### config.mk
export PLATFORM = asap7
export DESIGN_NAME = bram_rmw_initiator
export DESIGN_NICKNAME = d
export VERILOG_FILES = /design/src/rtl/bram_rmw_initiator.sv
export SDC_FILE = /design/constraint.sdc
export NUM_CORES = 1
export LEC_CHECK = 0
export BUFFER_PORTS_ARGS = -buffer_cell BUFx2_ASAP7_75t_R
export CELL_PAD_IN_SITES_DETAIL_PLACEMENT = 0
export CELL_PAD_IN_SITES_GLOBAL_PLACEMENT = 1
export CORE_ASPECT_RATIO = 1.4
export CORE_MARGIN = 0.75
export CORE_UTILIZATION = 40
export CORNER = BC
export DETAILED_ROUTE_END_ITERATION = 8
export PLACE_DENSITY = 0.78
export SYNTH_ARGS = -nofsm -noshare
export SYNTH_HDL_FRONTEND = slang
export SYNTH_SLANG_ARGS = --single-unit
### constraint.sdc
# times in ps, capacitances in fF
create_clock -name clk -period 189 [get_ports clk]
set_input_delay 18.9 -clock clk [delete_from_list [all_inputs] [get_ports clk]]
set_output_delay 18.9 -clock clk [all_outputs]
set_load 2 [all_outputs]
### src/rtl/bram_rmw_initiator.sv
// Client-to-BRAM initiator: word reads, and byte-strobed writes done as read-modify-write.
// Optional FULL_WRITE_BYPASS_EN: all-ones strobes write directly, skipping the read.
module bram_rmw_initiator #(
   parameter int ADDRESS_BITWIDTH = 16,
   parameter int DATA_BITWIDTH    = 32
) (
   input  logic                          clk,
   input  logic                          rst,
   input  logic                          req_valid,
   output logic                          req_ready,
   input  logic [ADDRESS_BITWIDTH-1:0]   req_address,
   input  logic [DATA_BITWIDTH/8-1:0]    req_wstrb,
   input  logic [DATA_BITWIDTH-1:0]      req_wdata,
   output logic                          rsp_valid,
   output logic [DATA_BITWIDTH-1:0]      rsp_data,
   output logic [ADDRESS_BITWIDTH-1:0]   bram_address,
   output logic                          bram_write_enable,
   output logic [DATA_BITWIDTH-1:0]      bram_data_in,
   input  logic [DATA_BITWIDTH-1:0]      bram_data_out
);

   localparam int STRB = DATA_BITWIDTH / 8;

   typedef enum logic [1:0] {IDLE, ISSUE, CAPTURE} state_t;

   state_t                        state, state_next;
   logic [ADDRESS_BITWIDTH-1:0]   addr_q;
   logic [STRB-1:0]               strb_q;
   logic [DATA_BITWIDTH-1:0]      wdata_q;
   logic [DATA_BITWIDTH-1:0]      merge;
   logic                          is_write;

   assign is_write     = |strb_q;
   assign bram_address = addr_q;

`ifdef FULL_WRITE_BYPASS_EN
   logic is_full;
   assign is_full = &strb_q;
`endif

   // With all strobes clear the merge is just the BRAM word, so reads reuse it.
   always_comb begin
      merge = '0;
      for (int i = 0; i < STRB; i++) begin
         merge[8*i +: 8] = strb_q[i] ? wdata_q[8*i +: 8] : bram_data_out[8*i +: 8];
      end
   end

   always_comb begin
      state_next        = state;
      req_ready         = 1'b0;
      bram_write_enable = 1'b0;
      bram_data_in      = merge;
      case (state)
         IDLE: begin
            req_ready = 1'b1;
            if (req_valid) state_next = ISSUE;
         end
         ISSUE: begin
`ifdef FULL_WRITE_BYPASS_EN
            if (is_full) begin
               bram_write_enable = 1'b1;
               bram_data_in      = wdata_q;
               state_next        = IDLE;
            end else begin
               state_next = CAPTURE;
            end
`else
            state_next = CAPTURE;
`endif
         end
         CAPTURE: begin
            bram_write_enable = is_write;
            state_next        = IDLE;
         end
         default: state_next = IDLE;
      endcase
   end

   always_ff @(posedge clk or posedge rst) begin
      if (rst) state <= IDLE;
      else     state <= state_next;
   end

   always_ff @(posedge clk or posedge rst) begin
      if (rst) begin
         addr_q    <= '0;
         strb_q    <= '0;
         wdata_q   <= '0;
         rsp_valid <= 1'b0;
         rsp_data  <= '0;
      end else begin
         rsp_valid <= 1'b0;
         if (state == IDLE && req_valid) begin
            addr_q  <= req_address;
            strb_q  <= req_wstrb;
            wdata_q <= req_wdata;
         end
         if (state == CAPTURE) begin
            rsp_valid <= 1'b1;
            rsp_data  <= merge;
         end
`ifdef FULL_WRITE_BYPASS_EN
         if (state == ISSUE && is_full) begin
            rsp_valid <= 1'b1;
            rsp_data  <= wdata_q;
         end
`endif
      end
   end

endmodule

==> run summary, run 1 <==
• **status** finished clean
• **pin count of the biggest net entering global routing** 49
• **combinational family with the most area after synthesis** compound AO/OA/AOI/OAI gates
• **arrival time reported for the critical path endpoint** 167 ps
• **distinct cell type count after synthesis** 15
• **Worst R2R Start** state[0]
• **M2 routed wirelength after detailed routing** 459 microns
• **remaining global-route overflow** 0
• **Critical path buffers and inverters** 2
• **IR Drop Worst-Case VDD** 11.1 mV
• **vertical die dimension** 16.0 microns
• **maximum single-stage delay on the critical path** 47 ps
• **maximum buffer depth of the clock tree** 2
• **length of routed M3 wiring** 747 microns
• **FF-to-FF setup slack** 10 ps
• **layout overhead on the synthesized area** 49.8%
• **half-perimeter wire length after detailed placement** 1020 microns
• **number of antenna diodes** 0
• **cell area after layout** 89.8 sq um
• **max-slew violations** 0
• **flip-flop and latch count after synthesis** 87
• **synthesized area per cell** 0.147 sq um
• **Endpoint, Worst Hold** rsp_data[11]
• **net load switching power** 0.00104 W
• **setup total negative slack** 0 ps
• **number of warnings reported in the yosys synthesis log** 1
• **standard-cell row count** 53
• **crit share post-route** 98.4%
• **core outline area** 148 sq um
• **leakage** 43.8 nW
• **worst r2r dst** bram_address[14]
• **crit-path cells** BUFx6f -> NOR2x1 -> AO21x1 -> BUFx2
• **xor/xnor share of the synthesized area** 0%
• **transition time at the pin with the least slew margin** 93.3 ps
• **Port-buffer cells** 169
• **startpoint type of the worst setup path** flop
• **share of synthesized area occupied by flip-flops and latches** 55.0%
• **master of the slowest instance on the critical path** DFFASRHQNx1_ASAP7_75t_R
• **initial core utilization** 40.6%
• **proportion of power drawn by flip-flops and latches** 37.1%
• **worst min-delay path category** in2reg
• **routability-driven placement congestion ratio** 0.561
• **Top Family by Delay on Critical Path** flip-flops
• **Post-layout nets** 875
• **max-cap check violation count** 0
• **Horiz. Die Dim** 11.8 microns
• **setup violation total in the final timing report** 0
• **count of filler cells inserted in the layout** 846
• **number of vias after detailed routing** 4987
• **Simple-Gate Fraction of Synth Area** 13.5%
• **clock transition time at the flip-flop clock pins of the worst setup and hold paths** 19 ps
• **vias in the first global route** 5142
• **area fraction in compound gates after synthesis** 23.6%
• **CTS tree** built
• **length in cells of the worst reg-to-reg path** 5
• **Cell Int Power** 0.00201 W
• **clk sinks** 87
• **total die area** 189 sq um
• **area share of fa/ha/maj cells after synthesis** 0%
• **cts bufs inserted** 9
• **routed wire length on M4** 117 microns
• **depth of the worst hold-timing path** 3
• **Clock Power Share** 14.2%
• **number of failing hold endpoints at the final stage** 0
• **layout cell share with drive strength beyond 1** 54.5%
• **first-pass GRT wire length** 2260 microns
• **type of element capturing the critical path** output port
• **Layout Skew** 2.99 ps
• **combined area of the multi-input logic cells** 22.3 sq um
• **data required time at the worst endpoint** 170 ps
• **most frequent cells in the layout** BUFx2_ASAP7_75t_R (285), DFFASRHQNx1_ASAP7_75t_R (87), TIEHIx1_ASAP7_75t_R (87)
• **IO Pins** 170
• **beginning of the worst hold path** bram_data_out[11]
• **synthesized area** 60.0 sq um
• **total power consumption of the routed design** 0.00305 W
• **time the worst path needs with I/O delays and setup** 186 ps
• **Detailed Route Iter0 Violations** 90
• **worst-path maximum fanout** 16
• **Sequential cell area** 33.0 sq um
• **switching share of total power** 34.2%
• **global routing usage summed across all routing layers** 9.20%
• **CP Class** reg2out
• **leading cell type in the layout, fill and taps excluded** BUFx2_ASAP7_75t_R
• **router iterations before antenna repair** 3
• **areal power density over the cells** 34000 nW/um^2
• **maximum level of the CTS H-tree** 3
• **source-to-sink clock delay at the later pin of the worst-skew pair** 48 ps
• **dpl cell area** 78.4 sq um
• **average vias per placed instance** 5.55
• **synthesized instance count** 407
• **number of nets with antenna violations after detailed routing** 0
• **f_max** 5370 MHz
• **wirelength, routed** 1390 microns
• **drt wl/cell** 1.55 microns
• **setup repair after global routing missed its margin** true
• **Comb power frac** 48.7%
• **CTS Root Cell** BUFx4_ASAP7_75t_R
• **detailed-route DRC error count** 0
• **headroom to the max-slew limit** 70.8%
[cell families (layout without fill, tap and decap cells)]
family	after synthesis	after routing
other	1	87
AO/OA/AOI/OAI	148	148
buffers and inverters	81	381
AND/OR/NAND/NOR	90	90
flip-flops	87	87
[cell usage after synthesis (all sizes together)]
| cell type | instances | area share (%) |
|---|---|---|
| AND2 | 1 | 0.15 |
| AND4 | 1 | 0.17 |
| AO21 | 64 | 9.3 |
| BUF | 28 | 3.9 |
| DFFASRHQN | 87 | 55 |
| INV | 53 | 3.9 |
| NAND2 | 37 | 5.4 |
| NAND3 | 1 | 0.49 |
| NOR2 | 34 | 5.0 |
| OA21 | 84 | 14 |
| OR2 | 16 | 2.3 |
| TIEHI | 1 | 0.073 |
[final cells by class]
cell class | count | share of cell area (%)
sequential | 87 | 36.7
clock buffer | 12 | 1.56
clock inverter | 4 | 0.373
tap | 106 | 3.44
multi-input combinational | 238 | 24.8
tie | 87 | 4.24
inverter | 53 | 2.61
timing repair buffer | 312 | 26.3
[power by group through the flow]
stage | Clock, W | Combinational [W] | Sequential, W
floorplan | 0 | 0.00101 | 0.00114
global placement | 0 | 0.00140 | 0.00115
detailed placement | 0 | 0.00140 | 0.00115
CTS | 0.000439 | 0.00148 | 0.00113
global route | 0.000460 | 0.00156 | 0.00114
finish | 0.000434 | 0.00149 | 0.00113
[per-stage QoR]
step           worst slack [ps]  utilization (%)  hold slack (ps)  std cells
6_report                   2.94             60.9             3.24        899
5_1_grt                   -3.05             60.9            0.624        899
4_1_cts                  -0.206             60.4           0.0508        893
3_5_place_dp               17.5             53.1             35.4        755
3_3_place_gp               19.7             53.1             35.4        755
2_1_floorplan              11.9                -             23.8        493
[state kept, by name, summed over array words and instances (netlist names)]
| register | cells |
|---|---|
| state | 2 |
| rsp_data | 32 |
| strb_q | 4 |
| rsp_valid | 1 |
| bram_address | 16 |
| wdata_q | 32 |
[how the worst max path moves through the flow]
stage | start | to | slack, ps | depth (start not counted)
6_report | strb_q[3] | bram_data_in[27] | 3 | 4
5_1_grt | strb_q[3] | bram_write_enable | -3 | 4
4_1_cts | state[1] | bram_write_enable | -0.2 | 5
3_5_place_dp | state[0] | bram_address[13] | 17 | 4
3_3_place_gp | state[0] | bram_address[10] | 20 | 4
2_1_floorplan | rst | bram_address[0] | 12 | 1
[layer usage]
metal  part of all wire (%)  vias to the layer above  GRT usage [%]
M4                      8.4                      103           3.23
M5                      4.8                        0           3.33
M3                       54                      277           20.6
M6                        0                        0              0
M2                       33                     2639           17.4
M7                        0                        -              0
M1                        -                     1968              -
[worst register-to-register path: cells and delay by family (launching register included)]
kind | cells | stage delay, ps
AOI/OAI and AO/OA | 1 | 26
buffers and inverters | 3 | 82
DFF | 1 | 49
and+or+nand+nor | 1 | 10
[timing repair]
action                                  CTS  global route
resized for setup                         8            10
gates cloned                              1             0
setup buffers                             3             3
endpoints found under the hold margin   102             3
pin swaps                                 1             1
endpoints found under the setup margin   19            29
hold buffers                            118             3
Note: power is estimated with default switching activity, not from simulation.
==> inputs of run 2 (changes only) <==
Settings changed: SETUP_SLACK_MARGIN from default to 40.0.
==> run 2 against run 1 <==
Against the previous run:
- global-route usage increased by 1.1 points
- fmax decreased by 0.84%
- sequential share of layout area decreased by 4.2 points
- clock-buffer cell count unchanged
- clock skew increased by 1.3 ps
- combinational power increased by 19%
- sequential power about the same
- critical path depth unchanged
- cell area increased by 13%
- largest cell class unchanged
==> run summary, run 2 (synthesis results as in run 1) <==
• **crit-path cells** BUFx6f -> NOR2x1 -> AO21x1 -> BUFx3
• **clk sinks** 87, unchanged
• **Cell Int Power** 0.00224 W, +11%
• **net load switching power** 0.00116 W, +11%
• **routability-driven placement congestion ratio** 0.553, -1.4%
• **maximum buffer depth of the clock tree** 2, unchanged
• **max-cap check violation count** 0, unchanged
• **standard-cell row count** 53, unchanged
• **time the worst path needs with I/O delays and setup** 188 ps, +1.57 ps
• **setup repair after global routing missed its margin** true
• **number of antenna diodes** 0, unchanged
• **Port-buffer cells** 169, unchanged
• **vias in the first global route** 5344, +3.9%
• **count of filler cells inserted in the layout** 784, -7.3%
• **maximum single-stage delay on the critical path** 54 ps, +7 ps
• **leading cell type in the layout, fill and taps excluded** BUFx2_ASAP7_75t_R
• **f_max** 5330 MHz, -0.84%
• **initial core utilization** 40.6%, unchanged
• **first-pass GRT wire length** 2500 microns, +11%
• **router iterations before antenna repair** 4, +1
• **Comb power frac** 52.5%, +3.8 points
• **detailed-route DRC error count** 0, unchanged
• **CTS Root Cell** BUFx4_ASAP7_75t_R
• **number of nets with antenna violations after detailed routing** 0, unchanged
• **leakage** 57.5 nW, +31%
• **drt wl/cell** 1.76 microns, +14%
• **Horiz. Die Dim** 11.8 microns, unchanged
• **max-slew violations** 0, unchanged
• **wirelength, routed** 1680 microns, +20%
• **proportion of power drawn by flip-flops and latches** 34.2%, -2.9 points
• **startpoint type of the worst setup path** flop
• **status** finished clean
• **data required time at the worst endpoint** 170 ps, about the same
• **core outline area** 148 sq um, unchanged
• **worst-path maximum fanout** 5, -11
• **cts bufs inserted** 9, unchanged
• **total die area** 189 sq um, unchanged
• **Critical path buffers and inverters** 2, unchanged
• **worst min-delay path category** in2reg
• **IR Drop Worst-Case VDD** 12.8 mV, +16%
• **Clock Power Share** 13.3%, -0.9 points
• **setup violation total in the final timing report** 0, unchanged
• **layout cell share with drive strength beyond 1** 62.0%, +7.5 points
• **clock transition time at the flip-flop clock pins of the worst setup and hold paths** 21 ps, +2 ps
• **average vias per placed instance** 5.67, +2.1%
• **source-to-sink clock delay at the later pin of the worst-skew pair** 49 ps, +2 ps
• **number of vias after detailed routing** 5388, +8.0%
• **CP Class** reg2out
• **end-of-flow core utilization** 68.8%, +7.9 points
• **layout overhead on the synthesized area** 69.2%
• **transition time at the pin with the least slew margin** 83.2 ps, -10.1 ps
• **type of element capturing the critical path** output port
• **Detailed Route Iter0 Violations** 57, -37%
• **most frequent cells in the layout** BUFx2_ASAP7_75t_R (261), DFFASRHQNx1_ASAP7_75t_R (87), TIEHIx1_ASAP7_75t_R (87)
• **master of the slowest instance on the critical path** DFFASRHQNx1_ASAP7_75t_R
• **areal power density over the cells** 33400 nW/um^2, -1.5%
• **global routing usage summed across all routing layers** 10.3%, +1.1 points
• **crit share post-route** 99.3%, +0.83 points
• **vertical die dimension** 16.0 microns, unchanged
• **maximum level of the CTS H-tree** 3, unchanged
• **IO Pins** 170, unchanged
• **number of failing hold endpoints at the final stage** 0, unchanged
• **Post-layout nets** 927, +5.9%
• **half-perimeter wire length after detailed placement** 996 microns, -2.8%
• **remaining global-route overflow** 0, unchanged
• **arrival time reported for the critical path endpoint** 169 ps, +2 ps
• **Layout Skew** 4.33 ps, +1.34 ps
• **Top Family by Delay on Critical Path** flip-flops
• **worst-case hold slack** 3.48 ps, +0.241 ps
• **CTS tree** built
• **switching share of total power** 34.1%, -0.063 points
• **headroom to the max-slew limit** 74.0%, +3.2 points
• **pin count of the biggest net entering global routing** 37, -24%
-- run 2: cell type report --
cell class	instances	area, sq um	share of cell area (%)
Timing Repair inverter	2	0.248	0.244
Tap cell	106	3.09	3.05
Timing Repair Buffer	362	32.5	32.0
Clock inverter	4	0.321	0.316
Multi-Input combinational cell	238	24.6	24.2
Sequential cell	87	33.0	32.5
Clock buffer	12	1.50	1.48
Tie cell	87	3.81	3.75
Inverter	53	2.45	2.41
-- run 2: per-stage QoR --
step / total power, W / setup slack (ps) / setup TNS [ps] / std cells / area, sq um
final: 0.00339 / 1.37 / 0 / 951 / 101
after global placement: 0.00255 / 15.2 / 0 / 754 / 78.4
after floorplan: 0.00216 / 40.9 / 0 / 493 / 63.8
after global routing: 0.00350 / -5.65 / -59.7 / 951 / 101
after detailed placement: 0.00256 / 13.0 / 0 / 754 / 78.4
after CTS: 0.00325 / 2.85 / 0 / 926 / 96.8
-- run 2: layer usage --
| layer | up-vias | GRT usage (%) | wire (microns) |
|---|---|---|---|
| M7 | - | 0 | 0 |
| M6 | 0 | 0 | 0 |
| M5 | 0 | 3.46 | 71 |
| M4 | 100 | 2.95 | 142 |
| M3 | 318 | 22.8 | 945 |
| M2 | 2899 | 20.6 | 515 |
| M1 | 2071 | - | - |
-- run 2: worst min-delay path: cells and delay by family --
family / cells / cell delay (ps)
buf+inv: 2 / 22
simple gates: 1 / 15
compound gates: 1 / 11
-- run 2: power groups by stage --
stage          clock network (W)  registers [W]  logic, W
6_report                0.000452        0.00116   0.00178
5_1_grt                 0.000475        0.00117   0.00185
4_1_cts                 0.000457        0.00115   0.00165
3_5_place_dp                   0        0.00115   0.00140
3_3_place_gp                   0        0.00115   0.00140
2_1_floorplan                  0        0.00114   0.00101
-- run 2: path summary, 6_finish.rpt --
path,start,end,slack (ps),depth (start not counted)
worst max-delay path,strb_q[1],bram_data_in[12],1,4
worst min-delay path,req_address[0],bram_address[0],3,4
worst max register to register,state[0],wdata_q[5],6,8
worst min register to register,bram_address[2],bram_address[2],49,2
max in group asynchronous,rst,wdata_q[7],117,5
min in group asynchronous,rst,bram_address[3],6,4
-- run 2: timing repair --
item / CTS / global route
gates resized for setup: 100 / 68
hold endpoints to repair: 104 / 0
endpoints found under the setup margin: 119 / 119
setup buffers: 21 / 17
pin swaps: 7 / 9
cloned: 14 / 8
hold buffers: 121 / 0
